==> src/rtl/cpu_pkg.sv <==
// Shared CPU definitions: PC-unit FSM encoding and default fetch-path constants
// used by IF, decode and the PC unit.
package cpu_pkg;

    // PC unit life cycle: one boot cycle, normal fetch, then a terminal halt
    typedef enum logic [1:0] {
        PCU_BOOT = 2'b00,
        PCU_RUN  = 2'b01,
        PCU_HALT = 2'b10
    } pcu_state_e;

    localparam int          CPU_PC_W      = 16;
    localparam int          CPU_INC       = 2;
    localparam logic [15:0] CPU_RESET_VEC = 16'h0000;

endpackage

==> src/rtl/pc_unit_if.sv <==
// Control/status bundle between the fetch-side pipeline logic and the PC unit.
// master = pipeline side (issues stall/redirect/halt/RAS ops), slave = PC unit.
interface pc_unit_if
    import cpu_pkg::*;
#(
    parameter int PC_W = CPU_PC_W
);
    logic            stall;
    logic            redirect_en;
    logic [PC_W-1:0] redirect_pc;
    logic            halt_req;
    logic            ras_push;
    logic [PC_W-1:0] ras_push_data;
    logic            ras_pop;
    logic [PC_W-1:0] curr_pc;
    logic [PC_W-1:0] pc_plus;
    logic            fetch_valid;
    logic            halted;
    logic [PC_W-1:0] ras_top;
    logic            ras_empty;
    logic            ras_full;
    logic            ras_ovf;
    logic            ras_unf;

    modport master (
        output stall, redirect_en, redirect_pc, halt_req,
        output ras_push, ras_push_data, ras_pop,
        input  curr_pc, pc_plus, fetch_valid, halted,
        input  ras_top, ras_empty, ras_full, ras_ovf, ras_unf
    );

    modport slave (
        input  stall, redirect_en, redirect_pc, halt_req,
        input  ras_push, ras_push_data, ras_pop,
        output curr_pc, pc_plus, fetch_valid, halted,
        output ras_top, ras_empty, ras_full, ras_ovf, ras_unf
    );
endinterface

==> src/rtl/pc_ras.sv <==
// Circular return-address stack. A push while full silently drops the oldest
// entry (the write pointer simply laps it); underflow and overflow are sticky.
module pc_ras
    import cpu_pkg::*;
#(
    parameter int              PC_W      = CPU_PC_W,
    parameter int              RAS_DEPTH = 4,
    parameter logic [PC_W-1:0] RESET_VEC = PC_W'(CPU_RESET_VEC)
) (
    input  logic            clk,
    input  logic            rst,
    input  logic            push,
    input  logic [PC_W-1:0] push_data,
    input  logic            pop,
    output logic [PC_W-1:0] top,
    output logic            empty,
    output logic            full,
    output logic            ovf,
    output logic            unf
);
    localparam int PTR_W = $clog2(RAS_DEPTH);
    localparam int CNT_W = PTR_W + 1;
    localparam logic [CNT_W-1:0] CNT_MAX = CNT_W'(RAS_DEPTH);

    logic [PTR_W-1:0] wp_reg, wp_next, top_idx, wr_idx;
    logic [CNT_W-1:0] count_reg, count_next;
    logic             ovf_reg, ovf_next, unf_reg, unf_next, wr_en;
    logic [RAS_DEPTH-1:0] we_vec;
    logic [PC_W-1:0]  mem_reg [RAS_DEPTH];

    // Top of stack sits just below the write pointer (wraps mod depth)
    assign top_idx = wp_reg - PTR_W'(1);
    assign empty   = (count_reg == '0);
    assign full    = (count_reg == CNT_MAX);
    assign top     = empty ? RESET_VEC : mem_reg[top_idx];
    assign ovf     = ovf_reg;
    assign unf     = unf_reg;

    // Push/pop bookkeeping; push+pop on a non-empty stack rewrites the top in place
    always_comb begin
        wp_next    = wp_reg;
        count_next = count_reg;
        ovf_next   = ovf_reg;
        unf_next   = unf_reg;
        wr_en      = 1'b0;
        wr_idx     = wp_reg;
        if (push && pop && !empty) begin
            wr_en  = 1'b1;
            wr_idx = top_idx;
        end else if (push) begin
            wr_en   = 1'b1;
            wp_next = wp_reg + PTR_W'(1);
            if (full) begin
                ovf_next = 1'b1;
            end else begin
                count_next = count_reg + CNT_W'(1);
            end
        end else if (pop) begin
            if (empty) begin
                unf_next = 1'b1;
            end else begin
                wp_next    = top_idx;
                count_next = count_reg - CNT_W'(1);
            end
        end
    end

    // Per-entry write enables decoded from the selected slot
    generate
        for (genvar gi = 0; gi < RAS_DEPTH; gi++) begin : g_we
            assign we_vec[gi] = wr_en && (wr_idx == PTR_W'(gi));
        end
    endgenerate

    // Pointer, occupancy and sticky flags
    always_ff @(posedge clk) begin
        if (rst) begin
            wp_reg    <= '0;
            count_reg <= '0;
            ovf_reg   <= 1'b0;
            unf_reg   <= 1'b0;
        end else begin
            wp_reg    <= wp_next;
            count_reg <= count_next;
            ovf_reg   <= ovf_next;
            unf_reg   <= unf_next;
        end
    end

    // Entry storage; contents are only observed while count > 0, so no reset
    always_ff @(posedge clk) begin
        for (int i = 0; i < RAS_DEPTH; i++) begin
            if (!rst && we_vec[i]) begin
                mem_reg[i] <= push_data;
            end
        end
    end
endmodule

==> src/rtl/pc_unit.sv <==
// Fetch program counter with boot/run/halt sequencing and an attached RAS.
// Next-PC priority in RUN: redirect > halt (unstalled) > stall > increment.
module pc_unit
    import cpu_pkg::*;
#(
    parameter int              PC_W      = CPU_PC_W,
    parameter int              INC       = CPU_INC,
    parameter logic [PC_W-1:0] RESET_VEC = PC_W'(CPU_RESET_VEC),
    parameter int              RAS_DEPTH = 4
) (
    input  logic clk,
    input  logic rst,
    pc_unit_if.slave bus
);
    pcu_state_e      state_reg, state_next;
    logic [PC_W-1:0] pc_reg, pc_next, pc_plus_w;
    logic            fetch_valid_w, halted_w;

    assign pc_plus_w       = pc_reg + PC_W'(INC);
    assign bus.curr_pc     = pc_reg;
    assign bus.pc_plus     = pc_plus_w;
    assign bus.fetch_valid = fetch_valid_w;
    assign bus.halted      = halted_w;

    // Next-state / next-PC selection; control inputs only matter in RUN
    always_comb begin
        state_next    = state_reg;
        pc_next       = pc_reg;
        fetch_valid_w = 1'b0;
        halted_w      = 1'b0;
        case (state_reg)
            PCU_BOOT: state_next = PCU_RUN;
            PCU_RUN: begin
                fetch_valid_w = 1'b1;
                if (bus.redirect_en) begin
                    // halt_req here belongs to a squashed wrong-path instruction
                    pc_next = bus.redirect_pc;
                end else if (bus.halt_req && !bus.stall) begin
                    state_next = PCU_HALT;
                end else if (!bus.stall) begin
                    pc_next = pc_plus_w;
                end
            end
            PCU_HALT: halted_w = 1'b1;
            default:  state_next = PCU_BOOT;
        endcase
    end

    // PC and FSM state registers
    always_ff @(posedge clk) begin
        if (rst) begin
            state_reg <= PCU_BOOT;
            pc_reg    <= RESET_VEC;
        end else begin
            state_reg <= state_next;
            pc_reg    <= pc_next;
        end
    end

    pc_ras #(
        .PC_W      (PC_W),
        .RAS_DEPTH (RAS_DEPTH),
        .RESET_VEC (RESET_VEC)
    ) u_ras (
        .clk       (clk),
        .rst       (rst),
        .push      (bus.ras_push),
        .push_data (bus.ras_push_data),
        .pop       (bus.ras_pop),
        .top       (bus.ras_top),
        .empty     (bus.ras_empty),
        .full      (bus.ras_full),
        .ovf       (bus.ras_ovf),
        .unf       (bus.ras_unf)
    );
endmodule
==> src/flat_wrapper.sv <==
// flat-port wrapper written by rule: the top's interface ports become plain ports
module pc_unit_flat import cpu_pkg::*;
#(
    parameter int              PC_W      = CPU_PC_W,
    parameter int              INC       = CPU_INC,
    parameter logic [PC_W-1:0] RESET_VEC = PC_W'(CPU_RESET_VEC),
    parameter int              RAS_DEPTH = 4
)
  (clk, rst, bus_stall, bus_redirect_en, bus_redirect_pc, bus_halt_req, bus_ras_push, bus_ras_push_data, bus_ras_pop, bus_curr_pc, bus_pc_plus, bus_fetch_valid, bus_halted, bus_ras_top, bus_ras_empty, bus_ras_full, bus_ras_ovf, bus_ras_unf);
  pc_unit_if #(.PC_W(PC_W)) bus_i ();
  input  logic clk;
  input  logic rst;
  input wire logic [$bits(bus_i.stall)-1:0] bus_stall;
  input wire logic [$bits(bus_i.redirect_en)-1:0] bus_redirect_en;
  input wire logic [$bits(bus_i.redirect_pc)-1:0] bus_redirect_pc;
  input wire logic [$bits(bus_i.halt_req)-1:0] bus_halt_req;
  input wire logic [$bits(bus_i.ras_push)-1:0] bus_ras_push;
  input wire logic [$bits(bus_i.ras_push_data)-1:0] bus_ras_push_data;
  input wire logic [$bits(bus_i.ras_pop)-1:0] bus_ras_pop;
  output wire logic [$bits(bus_i.curr_pc)-1:0] bus_curr_pc;
  output wire logic [$bits(bus_i.pc_plus)-1:0] bus_pc_plus;
  output wire logic [$bits(bus_i.fetch_valid)-1:0] bus_fetch_valid;
  output wire logic [$bits(bus_i.halted)-1:0] bus_halted;
  output wire logic [$bits(bus_i.ras_top)-1:0] bus_ras_top;
  output wire logic [$bits(bus_i.ras_empty)-1:0] bus_ras_empty;
  output wire logic [$bits(bus_i.ras_full)-1:0] bus_ras_full;
  output wire logic [$bits(bus_i.ras_ovf)-1:0] bus_ras_ovf;
  output wire logic [$bits(bus_i.ras_unf)-1:0] bus_ras_unf;
  assign bus_i.stall = bus_stall;
  assign bus_i.redirect_en = bus_redirect_en;
  assign bus_i.redirect_pc = bus_redirect_pc;
  assign bus_i.halt_req = bus_halt_req;
  assign bus_i.ras_push = bus_ras_push;
  assign bus_i.ras_push_data = bus_ras_push_data;
  assign bus_i.ras_pop = bus_ras_pop;
  assign bus_curr_pc = bus_i.curr_pc;
  assign bus_pc_plus = bus_i.pc_plus;
  assign bus_fetch_valid = bus_i.fetch_valid;
  assign bus_halted = bus_i.halted;
  assign bus_ras_top = bus_i.ras_top;
  assign bus_ras_empty = bus_i.ras_empty;
  assign bus_ras_full = bus_i.ras_full;
  assign bus_ras_ovf = bus_i.ras_ovf;
  assign bus_ras_unf = bus_i.ras_unf;
  pc_unit #(.PC_W(PC_W), .INC(INC), .RESET_VEC(RESET_VEC), .RAS_DEPTH(RAS_DEPTH)) u_core (.clk(clk), .rst(rst), .bus(bus_i));
endmodule
==> config.mk <==
export PLATFORM = ihp-sg13g2
export DESIGN_NAME = pc_unit_flat
export DESIGN_NICKNAME = d
export VERILOG_FILES = /design/src/rtl/cpu_pkg.sv /design/src/rtl/pc_unit_if.sv /design/src/rtl/pc_ras.sv /design/src/rtl/pc_unit.sv /design/src/flat_wrapper.sv
export SDC_FILE = /design/constraint.sdc
export NUM_CORES = 1
export LEC_CHECK = 0
export BUFFER_PORTS_ARGS = -buffer_cell sg13g2_buf_2
export CORE_MARGIN = 35
export CORE_UTILIZATION = 50
export CTS_BUF_LIST = sg13g2_buf_4
export DETAILED_ROUTE_END_ITERATION = 7
export HOLD_SLACK_MARGIN = 0.15
export PLACE_DENSITY_LB_ADDON = 0.25
export SYNTH_ARGS = -nofsm -noshare
export SYNTH_HDL_FRONTEND = slang
export SYNTH_SLANG_ARGS = --single-unit
==> constraint.sdc <==
create_clock -name clk -period 4.15 [get_ports clk]
set_clock_uncertainty 0.2 [all_clocks]
set_input_delay 0.83 -clock clk [delete_from_list [all_inputs] [get_ports clk]]
set_output_delay 0.83 -clock clk [all_outputs]
set_load 0.02 [all_outputs]
==> results of run 1 <==
## cells in the mapped netlist (all sizes together) (4+ instances only)
master / instances
a21oi: 28
a22oi: 9
buf: 41
dfrbpq: 89
inv: 8
mux2: 65
mux4: 16
nand2: 11
nand2b: 4
nand3: 17
nor2: 22
nor2b: 28
nor3: 10
o21ai: 19
or2: 9
or3: 6
xnor2: 9
xor2: 8
## where the power goes
part	switching, uW	internal, uW
combinational	221	570
clock	189	155
sequential	93.5	1540
total	504	2270
## kinds of logic (layout without fill, tap and decap cells)
family	count (synthesis)	count (layout)	synth area share, %
XOR/XNOR	17	17	2.876
buffers and inverters	49	225	6.238
flip-flops	89	89	50.82
AND/OR/NAND/NOR	117	117	12.41
other	1	89	0.08459
AO/OA/AOI/OAI	60	60	6.721
multiplexers	81	81	20.85
## metrics by stage
stage / setup slack [ps] / hold WS, ps / instances
after floorplan: 1921 / 72.24 / 502
after global placement: 1737 / 73.52 / 589
after detailed placement: 1669 / 78.47 / 589
after CTS: 1395 / 151.3 / 678
after global routing: 1246 / 159.4 / 678
final: 1410 / 143.0 / 678
## layer usage
| metal | routed length (um) | share of wire [%] |
|---|---|---|
| Metal2 | 9856 | 55 |
| Metal3 | 7879 | 44 |
| Metal4 | 240 | 1.3 |
| Metal5 | 0 | 0 |
## cell type report
cell class | count | area, um2 | area share, %
timing repair buffer | 193 | 2157 | 19.31
tie | 89 | 645.9 | 5.783
inverter | 8 | 43.55 | 0.3899
multi-input combinational | 275 | 3678 | 32.93
sequential | 89 | 4360 | 39.04
clock inverter | 7 | 38.10 | 0.3411
clock buffer | 17 | 246.8 | 2.209
## worst register-to-register path: cells and delay by family, from the launching register on
family,cells,stage delay (ps)
buf+inv,2,540
simple gates,3,620
compound gates,1,170
mux,1,210
flops,1,230
## path summary, 6_finish.rpt
kind / endpoint / slack, ps / cells after the start
max: bus_pc_plus[15] / 1410 / 5
max reg2reg: u_core.u_ras.mem_reg[3][6] / 2060 / 7
min reg2reg: u_core.u_ras.mem_reg[3][2] / 140 / 1
min: u_core.u_ras.mem_reg[3][2] / 140 / 1
==> results list, run 1 <==
- The flow ran to the end, but the final reports show violations.
* Violations in the final reports: fanout limit
- The die covers 40400 um2.
* Synthesis Warnings: 1
* Sort of element at the end of the critical path: output pin
- Startpoint type of the worst setup path: flop
- Well tap count: 0
- Core Region: 16290 um2
- Routability congestion estimate: 0.5466
* Number of unique standard cell types used by synthesis: 32
- Number of buffer and inverter instances along the worst setup path: 1
- The longest clock path from root to sink contains 2 buffers.
* Initial DRC count: 149
- Maxcap violations: 0
- Across the VDD grid, the largest voltage drop is 2734 uV.
* Total setup violations reported at the end of the flow: 0
* Top cell type by total area after synthesis: sg13g2_dfrbpq_1
* Quantity of hold-fixing buffers added after cts: 65
- The final layout contains 712 nets.
- Largest incremental delay on the critical path: 350 ps
- Final HPWL DP: 13680 um
- Period utilization: 66.02%
- Pin placement for this block handled 93 I/O pins.
- Crit path time final: between 2000 and 3000 ps
* Number of post-CTS setup repair buffers: 0
- Instance area after placement: 9823 um2
- The number of antenna diodes in the final layout is 0.
- Pin count of the biggest net entering global routing: 17
- For this design the static power due to leakage is 0.4010 uW.
- The die is 201 um wide.
* Fill cell total of the finished layout: 748
- The tree is rooted in a sg13g2_buf_4.
- Fmax achieved: 365.0 MHz
- After detailed routing, the number of remaining DRC violations is 0.
- Global routing finished with a remaining overflow of 0.
- Of the synthesized area, sequential elements account for 50.82%.
- After clock tree synthesis, the clock-pin slew on the worst setup and hold paths is approximately 50 ps.
- Using the TritonRoute via totals, the vias-per-cell ratio works out to about 5.4.
- The area growth from synthesis to layout is 30.17%.
- Cell with the most instances on the worst path: sg13g2_nand4_1
- TritonCTS built the clock tree.
* Number of instances resized during post-cts repair: 0
- First-pass GRT wire length: 27590 um
- The top cell types in the final layout, fill and taps aside, are sg13g2_buf_2, sg13g2_dfrbpq_1, sg13g2_tiehi.
- The signal on the critical path passes through nand4_1 -> nor4_2 -> nand4_1 -> xnor2_1 -> buf_2.
- During placement, the flow inserted port buffers numbering 92.
* Total via count in the routed design: 3679
- In this run the worst path has a maximum fanout of 7.
- Launch point of the worst path: u_core.bus.curr_pc[3]
- In this run the remaining antenna-violating nets after routing total 0.
- The number of pins with negative max-slew slack in the final report came to 0.
- Required time at the endpoint of the critical path: 3120 ps
- The worst hold path begins at u_core.u_ras.mem_reg[3][2].
* Post-layout instance area: 11170 um2
* Critical Setup Path Class: reg2out
- Max stage delay cell, worst path: sg13g2_nand4_1
* Skew-Pair Late Insertion Delay: 290 ps
- For this configuration, the core starts out at a cell density of 52.68%.
- Leading cell type in the layout, fill and taps excluded: sg13g2_buf_2
* Antenna violations before repair: 0
- Number of H-tree levels: 4
* Cell area after synthesis: 8580 um2
* Total power: around 2800 uW
- Leading post-synthesis cells by cell area: sg13g2_dfrbpq_1, sg13g2_mux2_1, sg13g2_mux4_1
* Via count of the first global-routing pass: ~4000
- In this run the power density over the cells is between 200 and 250 nW/um2.
* Std cell rows: 33
- Mean area per synthesized cell: 20.73 um2
- The clock net in this run drives a total of 89 sinks.
* Slew HR: 84.73%
- Post-Syn Instances: 414
- Measured on the finished design, the core utilization comes to 68.58%.
- Family with the most delay on the worst path: simple AND/OR/NAND/NOR gates
- Number of flip-flops in the largest register: 64
- Number of hold violations in the final report: 0
- After routing, the total negative slack on setup checks comes to 0 ps.
* Slew of the pin with the lowest slew margin: approximately 380 ps
- Register bit count reported by yosys: 89
* Metal4 GRT Util: 0.03289%
* Critical Path AT: 1710 ps
- Setup repair after global routing left no endpoint under its margin.
* Number of buffers inserted during clock tree synthesis: 17
* Grt peak-use layer: Metal2
- Measured along the y axis, the die boundary spans 201 um.
- In this run the critical register-to-register path is launched from u_core.u_ras.count_reg[2].
- Metal2 usage in global routing: 15.13%
- Routed WL: 17980 um
- The tightest min-delay check is of the reg2reg type.
* Fraction of final layout cells sized beyond drive strength 1: 16.37%
- GR Metal3 Demand/Resource: 9.472%
- Iteration count of the initial detailed-routing pass: 4
- Dividing the detail-routed wire length by the instance count gives 26.51 um.
- Dominant synthesized flop cell: sg13g2_dfrbpq_1
- Pins over their fanout limit: 1
- In the global route stage, overall resource usage came out at 6.011%.
* Share of the synthesized area in the top cell type: roughly half
Note: power is estimated with default switching activity, not from simulation.
==> run 2: changes to the inputs <==
--- a/config.mk
+++ b/config.mk
@@ -5,6 +5,7 @@
 export SDC_FILE = /design/constraint.sdc
 export NUM_CORES = 1
 export LEC_CHECK = 0
+export ABC_AREA = 1
 export BUFFER_PORTS_ARGS = -buffer_cell sg13g2_buf_2
 export CORE_MARGIN = 35
 export CORE_UTILIZATION = 50
==> constraint.sdc (replaced) <==
create_clock -name clk -period 2.4 [get_ports clk]
set_clock_uncertainty 0.2 [all_clocks]
set_input_delay 0.48 -clock clk [delete_from_list [all_inputs] [get_ports clk]]
set_output_delay 0.48 -clock clk [all_outputs]
set_load 0.02 [all_outputs]
==> run 2 against run 1 <==
Against the previous run:
- the run still ends with fanout limit unresolved
- routed wire length rose by 11%
- die area decreased by 4.4%
- first-iteration DRC count rose by 90%
==> results list, run 2 <==
* Die boundary height: about 200 um
* Top cell type by total area after synthesis: sg13g2_dfrbpq_1
- Input and output buffers added on the ports amount to 92.
- Period utilization: 97.16%
* Skew-Pair Late Insertion Delay: 290 ps
- Hold/Removal Path Class: reg2reg
- In this run, the number of DRC markers left after iteration 0 of detailed routing was 283.
* Core Region: around 15000 um2
* Via count of the first global-routing pass: 4518
- The die covers 38610 um2.
- For this run, the share of the core covered by cells in the final layout is 73.22%.
- Once placement finished, the instance area stood at 9569 um2.
- Starting Density: 52.39%
- The number of antenna violations at the first check in global routing is 0.
* Run status: finished, violations left
- At the worst endpoint, the arrival time is ~1700 ps.
- Clock tree synthesis inserted a total of 17 buffers.
- Most frequent cell after synthesis: sg13g2_o21ai_1
- Std cell rows: 32
- Root buf cell: sg13g2_buf_4
* Share of the synthesized area in the top cell type: a little over half
- Static timing analysis puts the maximum clock frequency at 428.8 MHz.
- Die width: 196.5 um
- Number of flip-flops in the largest register: 64
* Routability congestion estimate: 0.5442
* Post-Syn Instances: 528
- Pin count of the biggest net entering global routing: 17
* Top library cells by usage in the layout, fill and taps aside: sg13g2_o21ai_1, sg13g2_nand2_1, sg13g2_buf_2
- Unrepaired setup endpoints after global routing: true
* Dominant synthesized flop cell: sg13g2_dfrbpq_1
- The worst setup path is captured at an output pin.
- The max-fanout violation count came to 1.
- After synthesis the cells add up to 8000 um2.
- Global route total overflow: 0
- Routed wire length on Metal3: ~8700 um
- Final-report max-slew violation count: 0
* Leading post-synthesis cells by cell area: sg13g2_dfrbpq_1, sg13g2_o21ai_1, sg13g2_nand2_1
- The tightest hold path in the finished design has a slack of 158.8 ps.
* Worst-path cell chain: nand2_2 -> nor3_2 -> nand4_1 -> nor3_2 -> nand3_1 -> nor3_2 -> buf_2 -> buf_2 -> nor2b_2 -> buf_8
* Mean area per synthesized cell: 15.15 um2
- Number of unique standard cell types used by synthesis: 26
- Fraction of final layout cells sized beyond drive strength 1: 15.80%
* Critical Setup Path Class: reg2out
- Clock-pin slew was measured on the worst setup and hold paths at 50 ps.
- Total via count in the routed design: 4575
- Global routing used 6.715% of the available tracks.
* Startpoint type of the worst setup path: flop
- Leading cell type in the layout, fill and taps excluded: sg13g2_o21ai_1
- Across the run, the number of max-cap violations was 0.
* Metal4 layer wire length in the routed design: 736 um
- Using the TritonRoute via totals, the vias-per-cell ratio works out to about 5.5.
* Required time at the endpoint of the critical path: 1720 ps
- The clock passes through at most 2 buffers.
- I/O pin cnt: between 90 and 100
* Clock tree from TritonCTS: done
- Synthesis Warnings: 1
* Slew HR: 87.50%
- The detail route stage leaves a number of antenna-violating nets equal to 0.
- The number of failing hold endpoints at the final stage is 0.
* Crit path time final: 2332 ps
- From synthesis to final layout, the design area changed by 39.76%.
- Maximum VDD drop: 7588 uV
- Leading cell types by count after synthesis: sg13g2_o21ai_1, sg13g2_nand2_1, sg13g2_dfrbpq_1
- The final reports fail on fanout limit.
* Family with the most delay on the worst path: simple AND/OR/NAND/NOR gates
- Well tap count: 0
* Share of synthesized area occupied by flip-flops and latches: a little over half
* Total setup violations reported at the end of the flow: 0
- Largest incremental delay on the critical path: 200 ps
- Detailed placement ended at an HPWL of about 14000 um.
- Number of buffer and inverter instances along the worst setup path: 3
- Cell with the most instances on the worst path: sg13g2_nor3_2
* Pwr Density: 467.2 nW/um2
* Static Leak: 0.3329 uW
* Sum of routed wire segments on Metal2: 10530 um
- The number of antenna diodes in the final layout is 0.
* Final net count: 863
* Sinks on the clock net: 89
- Final routed wire length divided by cell count: 24.13 um
- Max stage delay cell, worst path: sg13g2_dfrbpq_2
* Drt drc: 0
- The H-tree was split into 4 levels.
- The finished cells cover 11180 um2.
- Iteration count of the initial detailed-routing pass: 4
* Register bit count reported by yosys: 89
* First-pass GRT wire length: between 30000 and 40000 um
* Routed WL: about 20000 um
- In this run the worst path has a maximum fanout of 4.
- Slew of the pin with the lowest slew margin: 313.5 ps
run 2: changes by cell type after synthesis, moves of 21 or more:
cell	before	now
sg13g2_a21oi_1	28	51
sg13g2_mux2_1	65	0
sg13g2_o21ai_1	19	115
sg13g2_nand2_1	11	103
sg13g2_nor2b_1	28	7
sg13g2_inv_1	8	63
run 2: power breakdown:
part / switching [uW] / internal, uW
Combinational: 771 / 934
Clock: 334 / 267
Sequential: 174 / 2740
Total: 1280 / 3940
run 2: layout make-up:
cell class / instances / area (um2)
sequential: 89 / 4365
fill: 709 / 4090
multi-input combinational: 342 / 3052
timing repair buffer: 220 / 2475
tie: 89 / 645.9
inverter: 65 / 357.4
clock buffer: 17 / 246.8
clock inverter: 7 / 38.10
run 2: final timing paths:
path	cells after the start	slack, ps	startpoint	end
max	10	70	u_core.bus.curr_pc[1]	bus_pc_plus[13]
min	3	160	u_core.state_reg[0]	u_core.state_reg[1]
max reg2reg	11	390	u_core.u_ras.count_reg[0]	u_core.u_ras.mem_reg[3][11]
min reg2reg	3	160	u_core.state_reg[0]	u_core.state_reg[1]
run 2: per-layer routing:
layer | share of wire, % | vias up | track usage, %
Metal5 | 0 | - | 0
Metal4 | 3.7 | 2 | 0
Metal3 | 44 | 147 | 10.52
Metal1 | - | 2331 | -
Metal2 | 53 | 2095 | 16.98
run 2: logic make-up (layout without fill, tap and decap cells):
group | Yosys count | in the layout | share of synthesized area [%]
XOR/XNOR | 10 | 10 | 1.815
AND/OR/NAND/NOR | 150 | 150 | 14.83
buffers and inverters | 96 | 309 | 7.394
other | 1 | 89 | 0.09073
flip-flops | 89 | 89 | 54.50
AO/OA/AOI/OAI | 182 | 182 | 21.36
run 2: repair_timing:
item / in CTS / in global routing
endpoints found under the setup margin: 3 / 5
hold buffers: 72 / 0
pin swaps: 4 / 7
setup buffers: 8 / 7
resized for setup: 0 / 9
hold endpoints to repair: 72 / 0
run 2: worst min-delay path, cell delays in order, from the launching register on:
cell and delay, ps:
sg13g2_dfrbpq_1 190, sg13g2_nor2_1 50, sg13g2_a21oi_1 50, sg13g2_nor2_1 30
run 2: metrics by stage:
stage               setup WS, ps  std cells  setup TNS (ps)  total power, uW
floorplan                  280.2        616               0             3602
global placement           260.9        719               0             3960
detailed placement         178.4        719               0             4020
CTS                        15.73        823               0             5193
global route              -70.30        829          -167.7             5481
finish                     68.15        829               0             5223
==> run 3: changes to the inputs <==
--- a/config.mk
+++ b/config.mk
@@ -7,9 +7,8 @@
 export LEC_CHECK = 0
 export ABC_AREA = 1
 export BUFFER_PORTS_ARGS = -buffer_cell sg13g2_buf_2
-export CORE_MARGIN = 35
 export CORE_UTILIZATION = 50
-export CTS_BUF_LIST = sg13g2_buf_4
+export CTS_BUF_LIST = sg13g2_buf_16
 export DETAILED_ROUTE_END_ITERATION = 7
 export HOLD_SLACK_MARGIN = 0.15
 export PLACE_DENSITY_LB_ADDON = 0.25
==> constraint.sdc (replaced) <==
create_clock -name clk -period 2.6 [get_ports clk]
set_clock_uncertainty 0.2 [all_clocks]
set_input_delay 0.52 -clock clk [delete_from_list [all_inputs] [get_ports clk]]
set_output_delay 0.52 -clock clk [all_outputs]
set_load 0.02 [all_outputs]
==> run 3 against run 2 <==
Against the previous run:
- the flow still finishes with violations (fanout limit)
- design area up 3.8%
- total power up 8.2%
- combinational power down 8%
- via count down 0.66%
- non-clock buffer count down 8
- sequential power down 7.5%
- hold slack worse by 12 ps
- final cell count down 0.97%
- sequential cell count unchanged
- routed wire length down 10%
- largest cell class unchanged
==> results list, run 3 (synthesis gave the netlist of run 2 again) <==
* Crit path time final: 2483 ps
- Fmax achieved: 402.7 MHz
* Starting Density: between 50% and 60%
- Iteration count of the initial detailed-routing pass: 5
* Number of flip-flops in the largest register: 64
* Clock Tree Buf Depth: 2
- Critical Setup Path Class: reg2out
- Cell count of the worst hold path: 2
- The number of cells on the worst reg-to-reg path is 11.
- From synthesis to final layout, the design area changed by 45.02%.
- The max-fanout violation count came to 1.
- In this run, the number of DRC markers left after iteration 0 of detailed routing was 273.
* Remaining number of nets flagged by the antenna check after routing: 0
- Across all layers, the routed design uses roughly 4500 vias.
- TritonCTS built the clock tree.
* Cell with the most instances on the worst path: sg13g2_nor3_2
- Die width: 161.5 um
* I/O Buffers: 92
* Number of buffer and inverter instances along the worst setup path: 2
- Core Region: about 16000 um2
- Max FO, Critical Path: 6
- The flow inserted 0 tap cells.
- Via-to-Cell Ratio: 5.536
* Run status: finished, violations left
- The first global-routing pass estimated 28830 um of wire.
* Critical Path AT: 1760 ps
- The H-tree was split into 4 levels.
- Routed WL: 18010 um
- Total setup violations reported at the end of the flow: 0
- The die covers 26080 um2.
- Final HPWL DP: 12230 um
- After detailed routing, the number of remaining DRC violations is 0.
* Sort of element at the end of the critical path: output pin
* Period utilization: 95.50%
* Hold/Removal Path Class: reg2reg
* Slew HR: around 86%
- Entering global routing, the biggest net connects 17 pins.
* Post-Route Hold Slack: 146.6 ps
- Of the cells placed in the final design, the portion with a size suffix greater than 1 is 14.49%.
- Violations in the final reports: fanout limit
* Std cell rows: 33
- The number of global-route vias before repair came to 4496.
- STA classifies the critical path startpoint as a flop.
- The repair_antennas step left the layout with diodes totalling 0.
- At the worst endpoint, the required time is roughly 1900 ps.
* Die boundary height: 161.5 um
* Tot GR Track Use: 9.505%
- The tool flagged a number of max-cap violations equal to 0.
- Launch point of the worst path: u_core.bus.curr_pc[1]
- Max stage delay cell, worst path: sg13g2_dfrbpq_1
* Top library cells by usage in the layout, fill and taps aside: sg13g2_o21ai_1, sg13g2_nand2_1, sg13g2_buf_2
- The number of pins with negative max-slew slack in the final report was 0.
- Antenna violations before repair: 0
* I/O pin cnt: 93
- Routability-driven placement finished with a final weighted congestion of 0.4762.
- Pwr Density: 487.0 nW/um2
- Number of hold violations in the final report: 0
- The analysis attributes to cell leakage a power of 0.3470 uW.
* Final net count: 855
- Leading cell type in the layout, fill and taps excluded: sg13g2_o21ai_1
* Family with the most delay on the worst path: simple AND/OR/NAND/NOR gates
* Number of logic stages on the critical path including buffering: 9
- Sinks on the clock net: 89
- Clock-pin slew was measured on the worst setup and hold paths at 20 ps.
- Skew-Pair Late Insertion Delay: 210 ps
- Final routed wire length divided by cell count: 21.94 um
* Global route total overflow: 0
* Final standard cell utilization of the core: 73.95%
* Maximum VDD drop: 5663 uV
* Startpoint of the lowest-slack hold path: u_core.bus.curr_pc[12]
* Number of buffers inserted during clock tree synthesis: 17
- On the worst path, the slowest cell contributes a delay of 240 ps.
* Root buf cell: sg13g2_buf_16
- For the pin with the worst max-slew slack, the measured transition is approximately 350 ps.
* Worst-path cell chain: nand2_2 -> nor3_2 -> nand4_1 -> nor3_2 -> nand3_1 -> buf_1 -> o21ai_1 -> nor2b_1 -> buf_2
- The startpoint identified for the worst register-to-register timing path is u_core.u_ras.count_reg[0].
-- run 3: changes by cell type in the layout (fill, tap and decap cells not counted), sizes merged --
cell         change
dlygate4sd3      +3
buf             -11
-- run 3: stage by stage --
step / setup WS (ps) / std cells / TNS [ps] / total power (uW) / instance area, um2
floorplan: 440.2 / 616 / 0 / 3325 / 8638
global placement: 331.8 / 715 / 0 / 3627 / 9517
detailed placement: 252.4 / 715 / 0 / 3677 / 9517
CTS: 7.415 / 814 / 0 / 5609 / 11550
global route: -67.31 / 821 / -153.7 / 5898 / 11600
finish: 117.0 / 821 / 0 / 5650 / 11600
-- run 3: tightest hold or removal path, delay by kind of cell, from the launching register on --
kind            cells  cell delay (ps)
compound gates      1               60
flops               1              200
simple gates        1               50
-- run 3: power by group --
part | total (uW) | internal (uW) | switching [uW]
registers | 2700 | 2540 | 161
logic | 1570 | 856 | 714
clock network | 1380 | 951 | 427
-- run 3: what timing repair did --
item,in CTS,in global routing
setup buffers,0,7
setup endpoints to repair,0,3
hold buffers,75,0
gates resized for setup,0,0
hold endpoints to repair,75,0
-- run 3: final cells by class --
cell class / count / area [um2]
repair buffers: 212 / 2388
flip-flops and latches: 89 / 4360
tie cells: 89 / 645.9
clock inverters: 7 / 38.10
inverters: 65 / 357.4
multi-input cells: 342 / 3041
clock buffers: 17 / 771.1
fillers: 700 / 4086
-- run 3: path summary, 6_finish.rpt --
path	endpoint	slack, ps
worst min register to register	u_core.bus.curr_pc[12]	150
worst max register to register	u_core.u_ras.mem_reg[2][15]	400
worst max-delay path	bus_pc_plus[13]	120
worst min-delay path	u_core.bus.curr_pc[12]	150
-- run 3: metal layers --
layer	vias up	routed length [um]	track usage [%]
Metal3	152	7747	14.05
Metal5	-	0	0
Metal4	0	646	0.01742
Metal1	2316	-	-
Metal2	2077	9619	25.27
